--- src/rtl/aud_pkg.sv ---
// Shared constants, state encoding and parity helper for the AES-style subframe packer.
package aud_pkg;

  localparam logic [3:0] PRE_Z = 4'h1;
  localparam logic [3:0] PRE_X = 4'h2;
  localparam logic [3:0] PRE_Y = 4'h3;

  localparam int BLOCK_LEN_DEF = 192;

  localparam int SF_PRE_LSB = 0;
  localparam int SF_AUD_LSB = 4;
  localparam int SF_V_BIT   = 28;
  localparam int SF_U_BIT   = 29;
  localparam int SF_C_BIT   = 30;
  localparam int SF_P_BIT   = 31;

  typedef enum logic [1:0] {
    S_IDLE  = 2'd0,
    S_LEFT  = 2'd1,
    S_RIGHT = 2'd2
  } aud_state_e;

  function automatic logic aud_parity(input logic [31:0] word);
    return ^word[30:4];
  endfunction

endpackage

--- src/rtl/axis_aud_packer.sv ---
// Packs stereo PCM pairs into left/right AES-style subframes and tracks the channel-status block.
// Optional macro AUD_PACKER_SILENCE_EN inserts V=1 silence pairs when the PCM input runs dry.
module axis_aud_packer
  import aud_pkg::*;
#(
  parameter int DATA_W    = 24,
  parameter int BLOCK_LEN = BLOCK_LEN_DEF
) (
  input  logic                s_axis_aud_aclk,
  input  logic                s_axis_aud_aresetn,
  input  logic                cfg_enable,
  input  logic [31:0]         cfg_cs_word,
  input  logic [2*DATA_W-1:0] s_axis_pcm_tdata,
  input  logic                s_axis_pcm_tvalid,
  output logic                s_axis_pcm_tready,
  output logic [31:0]         m_axis_aud_tdata,
  output logic [2:0]          m_axis_aud_tid,
  output logic                m_axis_aud_tvalid,
  input  logic                m_axis_aud_tready,
  output logic [7:0]          frame_idx
`ifdef AUD_PACKER_SILENCE_EN
  ,
  output logic [15:0]         underrun_cnt
`endif
);

  localparam logic [7:0] FRAME_LAST = 8'(BLOCK_LEN - 1);

  aud_state_e        state_q, state_d;
  logic [31:0]       tdata_q, tdata_d;
  logic [2:0]        tid_q, tid_d;
  logic [DATA_W-1:0] r_smp_q, r_smp_d;
  logic              v_q, v_d;
  logic              c_q, c_d;
  logic [7:0]        frame_idx_q, frame_idx_d;
  logic [7:0]        frame_inc, frame_nxt;
  logic              m_hs, pcm_hs, load_sil, load_pair;
  logic [DATA_W-1:0] l_smp, r_smp;

  function automatic logic [31:0] build_sub(input logic [3:0] pre, input logic [DATA_W-1:0] smp,
                                            input logic v, input logic c);
    logic [31:0] w;
    w = '0;
    w[SF_PRE_LSB +: 4]  = pre;
    w[SF_AUD_LSB +: 24] = 24'(smp) << (24 - DATA_W);
    w[SF_V_BIT]         = v;
    w[SF_U_BIT]         = 1'b0;
    w[SF_C_BIT]         = c;
    w[SF_P_BIT]         = aud_parity(w);
    return w;
  endfunction

  function automatic logic cs_bit(input logic [31:0] cs, input logic [7:0] f);
    return (f[7:5] == 3'd0) ? cs[f[4:0]] : 1'b0;
  endfunction

  assign m_hs              = m_axis_aud_tvalid && m_axis_aud_tready;
  assign s_axis_pcm_tready = cfg_enable &&
                             (state_q == S_IDLE || (state_q == S_RIGHT && m_axis_aud_tready));
  assign pcm_hs            = s_axis_pcm_tready && s_axis_pcm_tvalid;
`ifdef AUD_PACKER_SILENCE_EN
  assign load_sil = cfg_enable && (state_q == S_IDLE) && !s_axis_pcm_tvalid;
`else
  assign load_sil = 1'b0;
`endif
  assign load_pair = pcm_hs || load_sil;

  always_ff @(posedge s_axis_aud_aclk or negedge s_axis_aud_aresetn) begin
    if (!s_axis_aud_aresetn) state_q <= S_IDLE;
    else                     state_q <= state_d;
  end

  always_comb begin
    state_d = state_q;
    unique case (state_q)
      S_IDLE:  if (load_pair) state_d = S_LEFT;
      S_LEFT:  if (m_hs)      state_d = S_RIGHT;
      S_RIGHT: if (m_hs)      state_d = load_pair ? S_LEFT : S_IDLE;
      default:                state_d = S_IDLE;
    endcase
  end

  // A pair loaded in the same cycle as the right handshake belongs to the next frame.
  always_comb begin
    frame_inc   = (frame_idx_q == FRAME_LAST) ? 8'd0 : frame_idx_q + 8'd1;
    frame_nxt   = (state_q == S_RIGHT && m_hs) ? frame_inc : frame_idx_q;
    frame_idx_d = (state_d == S_IDLE && !cfg_enable) ? 8'd0 : frame_nxt;
    l_smp       = load_sil ? '0 : s_axis_pcm_tdata[DATA_W-1:0];
    r_smp       = load_sil ? '0 : s_axis_pcm_tdata[2*DATA_W-1:DATA_W];
    tdata_d     = tdata_q;
    tid_d       = tid_q;
    r_smp_d     = r_smp_q;
    v_d         = v_q;
    c_d         = c_q;
    if (load_pair) begin
      c_d     = cs_bit(cfg_cs_word, frame_nxt);
      v_d     = load_sil;
      r_smp_d = r_smp;
      tid_d   = 3'd0;
      tdata_d = build_sub((frame_nxt == 8'd0) ? PRE_Z : PRE_X, l_smp, load_sil, c_d);
    end else if (state_q == S_LEFT && m_hs) begin
      tid_d   = 3'd1;
      tdata_d = build_sub(PRE_Y, r_smp_q, v_q, c_q);
    end
  end

  always_ff @(posedge s_axis_aud_aclk or negedge s_axis_aud_aresetn) begin
    if (!s_axis_aud_aresetn) begin
      tdata_q     <= '0;
      tid_q       <= '0;
      r_smp_q     <= '0;
      v_q         <= 1'b0;
      c_q         <= 1'b0;
      frame_idx_q <= '0;
    end else begin
      tdata_q     <= tdata_d;
      tid_q       <= tid_d;
      r_smp_q     <= r_smp_d;
      v_q         <= v_d;
      c_q         <= c_d;
      frame_idx_q <= frame_idx_d;
    end
  end

`ifdef AUD_PACKER_SILENCE_EN
  logic [15:0] underrun_q, underrun_d;

  always_comb begin
    underrun_d = underrun_q;
    if (load_sil && underrun_q != 16'hFFFF) underrun_d = underrun_q + 16'd1;
  end

  always_ff @(posedge s_axis_aud_aclk or negedge s_axis_aud_aresetn) begin
    if (!s_axis_aud_aresetn) underrun_q <= '0;
    else                     underrun_q <= underrun_d;
  end

  assign underrun_cnt = underrun_q;
`endif

  assign m_axis_aud_tvalid = (state_q != S_IDLE);
  assign m_axis_aud_tdata  = tdata_q;
  assign m_axis_aud_tid    = tid_q;
  assign frame_idx         = frame_idx_q;

endmodule

--- config.mk ---
export PLATFORM = asap7
export DESIGN_NAME = axis_aud_packer
export DESIGN_NICKNAME = d
export VERILOG_FILES = /design/src/rtl/aud_pkg.sv /design/src/rtl/axis_aud_packer.sv
export SDC_FILE = /design/constraint.sdc
export NUM_CORES = 1
export LEC_CHECK = 0
export BUFFER_PORTS_ARGS = -buffer_cell BUFx2_ASAP7_75t_R
export CORE_ASPECT_RATIO = 0.75
export CORE_MARGIN = 1
export CORE_UTILIZATION = 40
export CORNER = WC
export DETAILED_ROUTE_END_ITERATION = 8
export GPL_TIMING_DRIVEN = 0
export SETUP_SLACK_MARGIN = 10.0
export SYNTH_ARGS = -nofsm -noshare
export SYNTH_HDL_FRONTEND = slang
export SYNTH_SLANG_ARGS = --single-unit
--- constraint.sdc ---
# times in ps, capacitances in fF
create_clock -name s_axis_aud_aclk -period 1260 [get_ports s_axis_aud_aclk]
set_clock_uncertainty 20 [all_clocks]
set_input_delay 252 -clock s_axis_aud_aclk [delete_from_list [all_inputs] [get_ports s_axis_aud_aclk]]
set_output_delay 252 -clock s_axis_aud_aclk [all_outputs]
set_load 1 [all_outputs]
# == Word-level counts from Yosys, hierarchy flattened ==
# Cells that the tools add are included.
# Widths: inputs -> output; s select.
# word_totals
latchBits,0
out_inout_bits,45
register_bits,70
ram_bits,0
inputBits,85
mem_bits_ro,0
elab_cells,44
memories,0
# op_classes
n_bitwise,0
n_lt_le_gt_ge,1
muxes,16
reduce_logical,17
div,0
n_shift,0
eq_ne,3
addsub,1
n_mul,0
# ops
operator,n
$mux 32,2
$reduce_xor 27->1,2
$mux 8,3
$add 8x1->8 const B,1
$eq 8x8->1 const B,1
$logic_not 8->1,1
$mux 2,4
$logic_and 1x1->1,7
$lt 5x6->1 const B,1
$mux 3,2
$pmux 2 s3,1
$bmux 1 s5,1
$logic_not 2->1,2
$reduce_bool 2->1,2
$logic_not 3->1,1
$mux 1,3
$eq 2x1->1 const B,1
$eq 2x2->1 const B,1
$logic_not 1->1,1
$logic_or 1x1->1,1

# == Logic depth before layout (Yosys ltp) ==
# Gate-level depths: netlist of the first run.
# logic_depth
ltp_word,11
ltp_mapped,11
mapped_depth_nobuf,8

# == Worst setup path before layout of the first run ==
# Ideal clock, no wire load.
# synth_timing
path_kind,input -> register
from,in m_axis_aud_tready
to,"reg tdata_q[31], in the netlist m_axis_aud_tdata[31]"
cell_stages,8
t_required_ps,1204.6
setup_time_ps,35.4
slack_ps,562.7
path_buffers,0
t_arrival_ps,641.9
cell_sequence,NAND2x2 OR5x1 OR3x2 OR3x1 AO21x1 OR3x1 NAND3x1 AO221x2
# synth_via
elab_chain_cells,8
elab_cells_between_ends,15
cone_classes,mux: 5; reduce/logical: 10
# synth_lines
item,line_no,rtl
from (decl),axis_aud_packer.sv:19,"input logic m_axis_aud_tready,"
$logic_and 1x1->1,axis_aud_packer.sv:57,assign m_hs = m_axis_aud_tvalid && m_axis_aud_tready;
$logic_and 1x1->1,axis_aud_packer.sv:86,frame_nxt = (state_q == S_RIGHT && m_hs) ? frame_inc : frame_idx_q;
$mux 8,axis_aud_packer.sv:86,
$bmux 1 s5,axis_aud_packer.sv:54,return (f[7:5] == 3'd0) ? cs[f[4:0]] : 1'b0;
$mux 1 (implied by the code),axis_aud_packer.sv:54,
$mux 1,axis_aud_packer.sv:54,
$reduce_xor 27->1,aud_pkg.sv:24,return ^word[30:4];
$mux 32,axis_aud_packer.sv:95,if (load_pair) begin
to (signal assigned),axis_aud_packer.sv:116,tdata_q <= tdata_d;
to (decl),axis_aud_packer.sv:30,"logic [31:0] tdata_q, tdata_d;"
# Several ways; a longest one is shown, not always the timed one. The select of a mux whose other input is x is not followed.
# A chain may end at the register's enable or synchronous reset.

# == Final worst setup path of the first run ==
# layout_timing
from,in m_axis_aud_tready
to,out s_axis_pcm_tready
# layout_via
elab_chain_cells,3
# layout_lines
item,line_no,rtl
$logic_and 1x1->1,axis_aud_packer.sv:59,(state_q == S_IDLE || (state_q == S_RIGHT && m_axis_aud_tready));
$logic_or 1x1->1,axis_aud_packer.sv:59,
$logic_and 1x1->1,axis_aud_packer.sv:58,assign s_axis_pcm_tready = cfg_enable &&
to (decl),axis_aud_packer.sv:15,"output logic s_axis_pcm_tready,"
# Every way passes these cells.

==> flow_summary.yaml, run 1 <==
run_status:
  status: "complete, no violations"
floorplan:
  num_io_pins: 130
  row_count: 40
  start_util_pct: 40.95
  dieArea_sq_um: 217.2
  die_w_um: 16.69
  dieHeight_um: 13.02
  core_sq_um: 158.0
synth:
  netlist_top_cells_area: "DFFASRHQNx1, XNOR2x2, AO21x1"
  synth_comb_area_leader: "compound AO/OA/AOI/OAI gates"
  yosys.area_share.xor_xnor_pct: 12.91
  synthFlopType: "DFFASRHQNx1"
  ys_types: 33
  yosysWarnings: 1
  synth_area_sq_um: 64.72
  synthSimpleGateAreaFrac_pct: 19.51
  netlist.area_leader.share_pct: 37.49
  synthCells: 493
  async_flop_share_pct: 100.0
  avgSynthCellArea_sq_um: 0.1313
  synth_top_area_cell: "DFFASRHQNx1"
  synthAdderAreaFrac_pct: 0
  synth_compound_area_share_pct: 20.66
  ys_ff_latch: 64
  synth_seq_area_share_pct: 37.49
clock_network:
  postCtsHoldBufs: 0
  cts_root_buf: "BUFx4"
  cts.clk_slew.worst_paths_ps: 31
  cts_setup_buffers: 0
  clock_latency_ps: 91
  cts_made_buffers: 9
  clock-sinks: 64
  clock_path_buffers: 2
  post_cts_resized: 0
  htreeDepth: 3
  cts_tree: "built"
detailed_routing:
  dr.pass1.iters: 3
  wl_m2_um: 647
  wl_per_cell_um: 1.969
  post-route-drc-count: 0
  viasPerCell: 6.600
  drt.antenna.violating_nets: 0
  wirelength_mm: 1.536
  drt-initial-drc-count: 101
  via_count: 5148
  wl_m4_um: 157
  wl_m3_um: 668
critical_path:
  worst_ep_required_time_ps: 988
  reg2reg_slack_ps: 647
  cp-end-kind: "output pin"
  crit_type: "in2out"
  reg2reg_from: "frame_idx[0]"
  rr_worst_depth: 8
  cp-start-kind: "primary input"
  r2r-end: "m_axis_aud_tdata[31]"
  cp.arrival_ps: 491
  crit_fanout: 10
timing:
  setup_tns_ps: 0
  rsz0062_at_grt: "no"
  setup_viol: 0
  tightest_slew_ps: 110.3
  slew_viol_final: 0
  hold_viol: 0
  period_needed_ps: 762.6
  max_freq_mhz: 1311
  fin_crit_sh_pct: 60.52
  slew-limit-headroom_pct: 65.53
layout:
  layout_common_cells: "BUFx2, INVx1, DFFASRHQNx1, TIEHIx1, AO21x1"
  final_core_util_pct: 51.51
  final_common_cell: "BUFx2"
  nFillCells: 911
  layout-drive-gt1-share_pct: 43.00
  multi_input_comb_area_sq_um: 34.35
  final_nets: 781
  areaGrowthSynthToFinish_pct: 25.79
  antenna_cells: 0
  ff_latch_area_sq_um: 24.26
placement:
  port_buffers: 122
  gp_congestion: 0.5535
  post-dp-hpwl_mm: 1.231
min_path:
  worst_hold_path_type: "reg2reg"
  hold_path_depth: 2
  min_from: "m_axis_aud_tid[0]"
  hold_end: "m_axis_aud_tid[0]"
global_route:
  grtUsageTotal_pct: 8.580
  grt-ovfl-total: 0
  grt_pass1_wl_mm: 2.370
  grt_pass1_vias: 5037
  grt_max_degree: 30
run:
  max_cap_violations: 0
power_and_ir_drop:
  ir_worst_vdd_uv: 1024
  p_per_area_nw_per_um2: 2791
  power.leakage_nw: 803.3
## cells in the mapped netlist (2+ instances only)
library cell	instances
AND5x1	2
NOR2x1	5
XNOR2x2	46
OR3x1	15
OA21x2	16
AO31x2	2
OR2x2	3
OAI21x1	5
DFFASRHQNx1	64
NAND2x1	44
AO21x1	63
OR4x1	9
OA211x2	29
AO32x1	2
OR5x1	2
BUFx2	35
AND4x1	5
AND2x2	15
AO33x2	2
INVx1	74
AO211x2	4
AND3x1	36
XOR2x2	5
## registers in the layout, indices dropped and copies added (netlist names)
name              cells
m_axis_aud_tid        1
m_axis_aud_tdata     28
state_q               2
frame_idx             8
c_q                   1
r_smp_q              24
## how the worst max path moves through the flow
stage,endpoint,startpoint,slack [ps]
6_report,s_axis_pcm_tready,m_axis_aud_tready,497
5_1_grt,s_axis_pcm_tready,state_q[1],481
4_1_cts,s_axis_pcm_tready,m_axis_aud_tready,500
3_5_place_dp,m_axis_aud_tdata[31],m_axis_aud_tready,481
3_3_place_gp,m_axis_aud_tdata[31],m_axis_aud_tready,485
2_1_floorplan,m_axis_aud_tdata[31],m_axis_aud_tready,563
## cell families after synthesis
family          Yosys count
flops                    64
xor+xnor                 52
other cells               2
buf+inv                 111
simple gates            139
compound gates          125
## where the power goes
part	switching (mW)	internal (mW)
combinational	0.0465	0.0740
clock	0.0166	0.0203
sequential	0.00918	0.0599
total	0.0723	0.154
## through the flow
| stage | power, mW | hold slack [ps] | cell area [sq um] | setup slack, ps | std cells |
|---|---|---|---|---|---|
| final | 0.2273 | 86.60 | 81.41 | 497.4 | 780 |
| after floorplan | 0.1657 | 86.08 | 67.69 | 562.7 | 561 |
| after detailed placement | 0.1912 | 85.72 | 79.58 | 481.4 | 765 |
| after CTS | 0.2284 | 86.57 | 81.41 | 499.8 | 780 |
| after global placement | 0.1899 | 86.65 | 78.92 | 484.8 | 763 |
| after global routing | 0.2360 | 92.62 | 81.41 | 481.3 | 780 |
## cell type report
cell class                      instances  area share [%]
Multi-Input combinational cell        316           42.19
Sequential cell                        64           29.80
Timing Repair Buffer                  124           11.73
Inverter                               74           3.976
Tie cell                               70           3.761
Buffer                                 37           3.420
Tap cell                               80           2.865
Clock buffer                           14           2.149
Clock inverter                          1          0.1074
## worst max-delay path, cell delays in order
cell	delay [ps]
BUFx2	36
OA211x2	54
BUFx2	48
BUFx2	56
BUFx2	41
## layer usage
layer / vias up / part of all wire [%] / GRT usage [%]
M6: 0 / 0 / 0
M7: - / 0 / 0
M1: 1968 / - / -
M2: 2764 / 42 / 21.22
M3: 325 / 43 / 15.52
M4: 91 / 10 / 3.035
M5: 0 / 4.0 / 2.468
Power figures use the tool's default switching activity.
==> run 2: changes to the inputs <==
- PLACE_DENSITY: unset -> 0.66
- clock period: 1260 -> 700 ps (I/O delays scaled with it)
==> run 2 against run 1 <==
Count of clock-buffer cells in the layout stayed put. Final cell count stayed put. Largest cell class unchanged. Total power is 80% higher. Combinational power is 80% higher. Clock power is 84% higher. First-iteration DRC count is 5.0% lower. Cell area is 0.11% higher. Largest power group unchanged. Critical path depth is 1 higher. Non-clock buffer count stayed put. Critical endpoint unchanged.
==> flow_summary.yaml, run 2 (synthesis gave the netlist of run 1 again) <==
clock_network:
  cts_setup_buffers: 0
  clock_latency_ps: 89
  cts.clk_slew.worst_paths_ps: 31
  htreeDepth: 3
  clock-sinks: 64
  cts_made_buffers: 9
  clock_path_buffers: 2
  postCtsHoldBufs: 0
  cts_root_buf: "BUFx4"
  post_cts_resized: 0
  cts_tree: "built"
timing:
  slew_viol_final: 0
  setup_tns_ps: 0
  rsz0062_at_grt: "no"
  hold_viol: 0
  holdWs_ps: 26.21
  max_freq_mhz: 1566
  setup_viol: 0
  tightest_slew_ps: 111.6
  slew-limit-headroom_pct: 65.12
  period_needed_ps: 638.5
  fin_crit_sh_pct: 91.22
run_status:
  status: "complete, no violations"
power_and_ir_drop:
  power.clock.fraction_pct: 16.6
  power.total_uw: 409.9
  power_frac_seq_pct: 30.3
  swShare_pct: 31.46
  ir_worst_vdd_uv: 1900
  power.leakage_nw: 805.3
  p_int_uw: 280.1
  p_per_area_nw_per_um2: 5029
  p_sw_uw: 129.0
  p_comb_share_pct: 53.1
global_route:
  grtUsageTotal_pct: 8.279
  grt_pass1_wl_mm: 2.310
  grt_pass1_vias: 4993
  grt_max_degree: 29
  grt-ovfl-total: 0
layout:
  nFillCells: 843
  layout_common_cells: "BUFx2, INVx1, DFFASRHQNx1, TIEHIx1, AO21x1"
  layout-drive-gt1-share_pct: 43.00
  final_common_cell: "BUFx2"
  antenna_cells: 0
  final_nets: 781
  areaGrowthSynthToFinish_pct: 25.93
  fin_area_sq_um: 81.50
  largest_reg_flops: 28
detailed_routing:
  wl_m3_um: 690
  drt-initial-drc-count: 96
  wl_m2_um: 598
  viasPerCell: 6.631
  dr.pass1.iters: 4
  wirelength_mm: 1.503
  wl_m4_um: 142
  wl_per_cell_um: 1.927
  drt.antenna.violating_nets: 0
  via_count: 5172
  post-route-drc-count: 0
placement:
  port_buffers: 122
  post-dp-hpwl_mm: 1.214
  placed_area_sq_um: 79.58
  gp_congestion: 0.5775
floorplan:
  num_io_pins: 130
  dieHeight_um: 13.02
  die_w_um: 16.69
  dieArea_sq_um: 217.2
  row_count: 40
  start_util_pct: 40.95
  core_sq_um: 158.0
min_path:
  worst_hold_path_type: "in2async"
critical_path:
  crit_type: "reg2out"
  cp-start-kind: "flip-flop"
  cp-end-kind: "output pin"
  crit_fanout: 10
  cp.arrival_ps: 479
  worst_ep_required_time_ps: 540
run:
  max_cap_violations: 0
## run 2: metrics by stage
stage / cells / utilization [%] / setup WS (ps)
2_1_floorplan: 561 / - / 114.7
3_3_place_gp: 763 / 49.94 / 37.80
3_5_place_dp: 765 / 50.35 / 37.14
4_1_cts: 780 / 51.57 / 59.57
5_1_grt: 780 / 51.57 / 42.58
6_report: 780 / 51.57 / 61.48
## run 2: per-layer routing
metal  GRT usage (%)  part of all wire (%)  vias to the layer above
M7                 0                     0                        -
M1                 -                     -                     1969
M6                 0                     0                        0
M3             15.87                    46                      375
M2             19.84                    40                     2727
M5             2.603                   4.7                        0
M4             2.263                   9.4                      101
## run 2: path summary, 6_finish.rpt
path | cells past startpoint | startpoint | slack [ps] | end
worst max register to register | 8 | frame_idx[0] | 81 | m_axis_aud_tdata[31]
worst min register to register | 2 | m_axis_aud_tid[0] | 86 | m_axis_aud_tid[0]
max in group asynchronous | 3 | s_axis_aud_aresetn | 498 | r_smp_q[22]
worst min-delay path | 1 | s_axis_aud_aresetn | 26 | m_axis_aud_tdata[12]
worst max-delay path | 6 | state_q[1] | 61 | s_axis_pcm_tready
min in group s_axis_aud_aclk | 2 | s_axis_pcm_tdata[20] | 60 | m_axis_aud_tdata[24]
## run 2: area by class of cell
class                   count  area [sq um]  area share (%)
flip-flops and latches     64         24.26           29.77
well taps                  80         2.333           2.862
plain buffers              37         2.785           3.417
clock inverters             1       0.07290         0.08945
repair buffers            124         9.550           11.72
tie cells                  70         3.062           3.757
clock buffers              14         1.852           2.272
inverters                  74         3.237           3.971
multi-input cells         316         34.35           42.15
## run 2: critical path, stage by stage, from the launching register on
cell	delay, ps
DFFASRHQNx1	87
BUFx2	50
BUFx2	54
OA211x2	54
BUFx2	47
BUFx2	55
BUFx2	40
## run 2: power groups by stage
stage          clock [mW]  sequential [mW]  combinational, mW
2_1_floorplan           0            0.124              0.174
3_3_place_gp            0            0.126              0.215
3_5_place_dp            0            0.126              0.217
4_1_cts            0.0689            0.125              0.218
5_1_grt            0.0714            0.126              0.228
6_report           0.0680            0.124              0.218
==> run 3: changes to the inputs <==
- ABC_AREA: unset -> 1
==> run 3 against run 2 <==
Non-clock buffer count decreased by 8. Global-route usage increased by 0.23 points. Maximum frequency increased by 0.18%. Highest routed layer unchanged. Largest power group unchanged. Die area increased by 0.17%. Core utilization increased by 0.15 points. Final cell count decreased by 3.3%. Combinational power increased by 28%.
==> flow_summary.yaml, run 3 <==
layout:
  layout-drive-gt1-share_pct: 36.65
  instances_no_fill: 754
  final_nets: 754
  antenna_cells: 0
  areaGrowthSynthToFinish_pct: 26.06
  largest_reg_flops: 28
  final_core_util_pct: 51.72
  final_common_cell: "BUFx2"
  nFillCells: 859
  layout_common_cells: "BUFx2, DFFASRHQNx1, TIEHIx1"
detailed_routing:
  viasPerCell: 6.578
  post-route-drc-count: 0
  drt-initial-drc-count: 73
  wirelength_mm: 1.492
  dr.pass1.iters: 4
  drt.antenna.violating_nets: 0
  via_count: 4960
  wl_per_cell_um: 1.979
floorplan:
  start_util_pct: 41.02
  row_count: 40
  dieHeight_um: 13.03
  dieArea_sq_um: 217.5
  core_sq_um: 158.0
  num_io_pins: 130
  die_w_um: 16.70
clock_network:
  postCtsHoldBufs: 0
  cts_root_buf: "BUFx4"
  clock_latency_ps: 90
  cts_tree: "built"
  cts_made_buffers: 9
  htreeDepth: 3
  clock_path_buffers: 2
  post_cts_resized: 0
  clock-sinks: 64
  cts_setup_buffers: 0
  cts.clk_slew.worst_paths_ps: 32
critical_path:
  reg2reg_from: "state_q[0]"
  worstSetupStartpoint: "state_q[0]"
  cp-endpoint: "m_axis_aud_tdata[30]"
  r2r-end: "m_axis_aud_tdata[30]"
  rr_worst_depth: 11
  reg2reg_slack_ps: 63
  cp.arrival_ps: 677
  cp-end-kind: "flip-flop"
  cp-start-kind: "flip-flop"
  crit_type: "reg2reg"
  crit_fanout: 7
  worst_ep_required_time_ps: 740
run:
  max_cap_violations: 0
placement:
  port_buffers: 122
  post-dp-hpwl_mm: 1.232
  gp_congestion: 0.5848
  placed_cells: 738
synth:
  ys_top_cells_by_count: "DFFASRHQNx1, INVx1, AO21x1"
  avgSynthCellArea_sq_um: 0.1391
  netlist.area_leader.share_pct: 37.42
  ys_types: 34
  synth_top_area_cell: "DFFASRHQNx1"
  netlist_top_cells_area: "DFFASRHQNx1, XOR2x2, AOI21x1"
  synth_area_sq_um: 64.84
  yosysWarnings: 1
  yosysMostFrequentCell: "DFFASRHQNx1"
  synthFlopType: "DFFASRHQNx1"
  ys_ff_latch: 64
  synth_seq_area_share_pct: 37.42
  async_flop_share_pct: 100.0
  synthCells: 466
timing:
  setup_viol: 0
  max_freq_mhz: 1569
  slew_viol_final: 0
  slew-limit-headroom_pct: 62.36
  hold_viol: 0
  setup_tns_ps: 0
  tightest_slew_ps: 120.4
  period_needed_ps: 637.4
  fin_crit_sh_pct: 91.05
  rsz0062_at_grt: "no"
min_path:
  worst_hold_path_type: "in2async"
power_and_ir_drop:
  power.total_uw: 493.5
  power.clock.fraction_pct: 14.8
  power_frac_seq_pct: 28.8
  p_comb_share_pct: 56.4
  swShare_pct: 33.29
  p_sw_uw: 164.3
  power.leakage_nw: 779.4
  ir_worst_vdd_uv: 2273
  p_per_area_nw_per_um2: 6037
  p_int_uw: 328.4
global_route:
  grt_pass1_wl_mm: 2.343
  grt_max_degree: 31
  grt_pass1_vias: 4861
  grtUsageTotal_pct: 8.505
  grt-ovfl-total: 0
run_status:
  status: "complete, no violations"
[run 3: kinds of logic after synthesis]
kind of cell / Yosys count / share of synthesized area [%]
xor gates and xnor gates: 50 / 12.37
DFF: 64 / 37.42
other: 2 / 0.1349
AOI/OAI and AO/OA: 148 / 24.35
and+or+nand+nor: 102 / 16.80
buffers and inverters: 100 / 8.927
[run 3: layout make-up]
| cell class | count | area [sq um] | share of cell area (%) |
|---|---|---|---|
| Multi-Input combinational cell | 300 | 34.70 | 42.45 |
| Sequential cell | 64 | 24.26 | 29.68 |
| Timing Repair Buffer | 124 | 9.462 | 11.58 |
| Inverter | 71 | 3.324 | 4.067 |
| Tie cell | 70 | 3.062 | 3.746 |
| Buffer | 29 | 2.464 | 3.015 |
| Tap cell | 80 | 2.333 | 2.854 |
| Clock buffer | 16 | 2.129 | 2.604 |
[run 3: worst min-delay path by stage]
stage                        startpoint                    to  slack [ps]  depth (start not counted)
global route         s_axis_aud_aresetn  m_axis_aud_tdata[23]          26                          1
floorplan           m_axis_aud_tdata[0]   m_axis_aud_tdata[0]          61                          1
CTS                  s_axis_aud_aresetn  m_axis_aud_tdata[23]          29                          1
global placement    m_axis_aud_tdata[0]   m_axis_aud_tdata[0]          64                          1
detailed placement  m_axis_aud_tdata[0]   m_axis_aud_tdata[0]          66                          1
finish               s_axis_aud_aresetn  m_axis_aud_tdata[18]          30                          1
[run 3: power by group through the flow]
stage | Clock [mW] | Sequential, mW | Combinational (mW)
finish | 0.0729 | 0.142 | 0.278
global route | 0.0768 | 0.144 | 0.292
CTS | 0.0737 | 0.143 | 0.280
detailed placement | 0 | 0.145 | 0.278
global placement | 0 | 0.144 | 0.276
floorplan | 0 | 0.142 | 0.225
[run 3: through the flow]
stage,instance area [sq um],hold slack [ps],worst slack [ps]
final,81.74,30.42,62.63
after global routing,81.74,25.54,34.28
after CTS,81.74,28.73,62.57
after detailed placement,79.61,66.22,61.92
after global placement,79.04,64.45,63.90
after floorplan,67.81,60.51,101.4
[run 3: routing by layer]
metal	up-vias	wire (um)	global-route usage [%]
M1	1855	-	-
M2	2646	605	20.91
M3	366	640	15.22
M4	93	173	3.286
M5	0	74	2.565
M6	0	0	0
M7	-	0	0
[run 3: worst max-delay path, stage by stage (launching register included)]
cell,delay [ps]
DFFASRHQNx1,140
NAND3x2,75
NOR2x2,57
AND3x4,55
XOR2x2,70
INVx3,27
AOI21x1,35
OAI21x1,23
AOI21x1,29
INVx2,16
AOI21x1,22
AO21x2,34
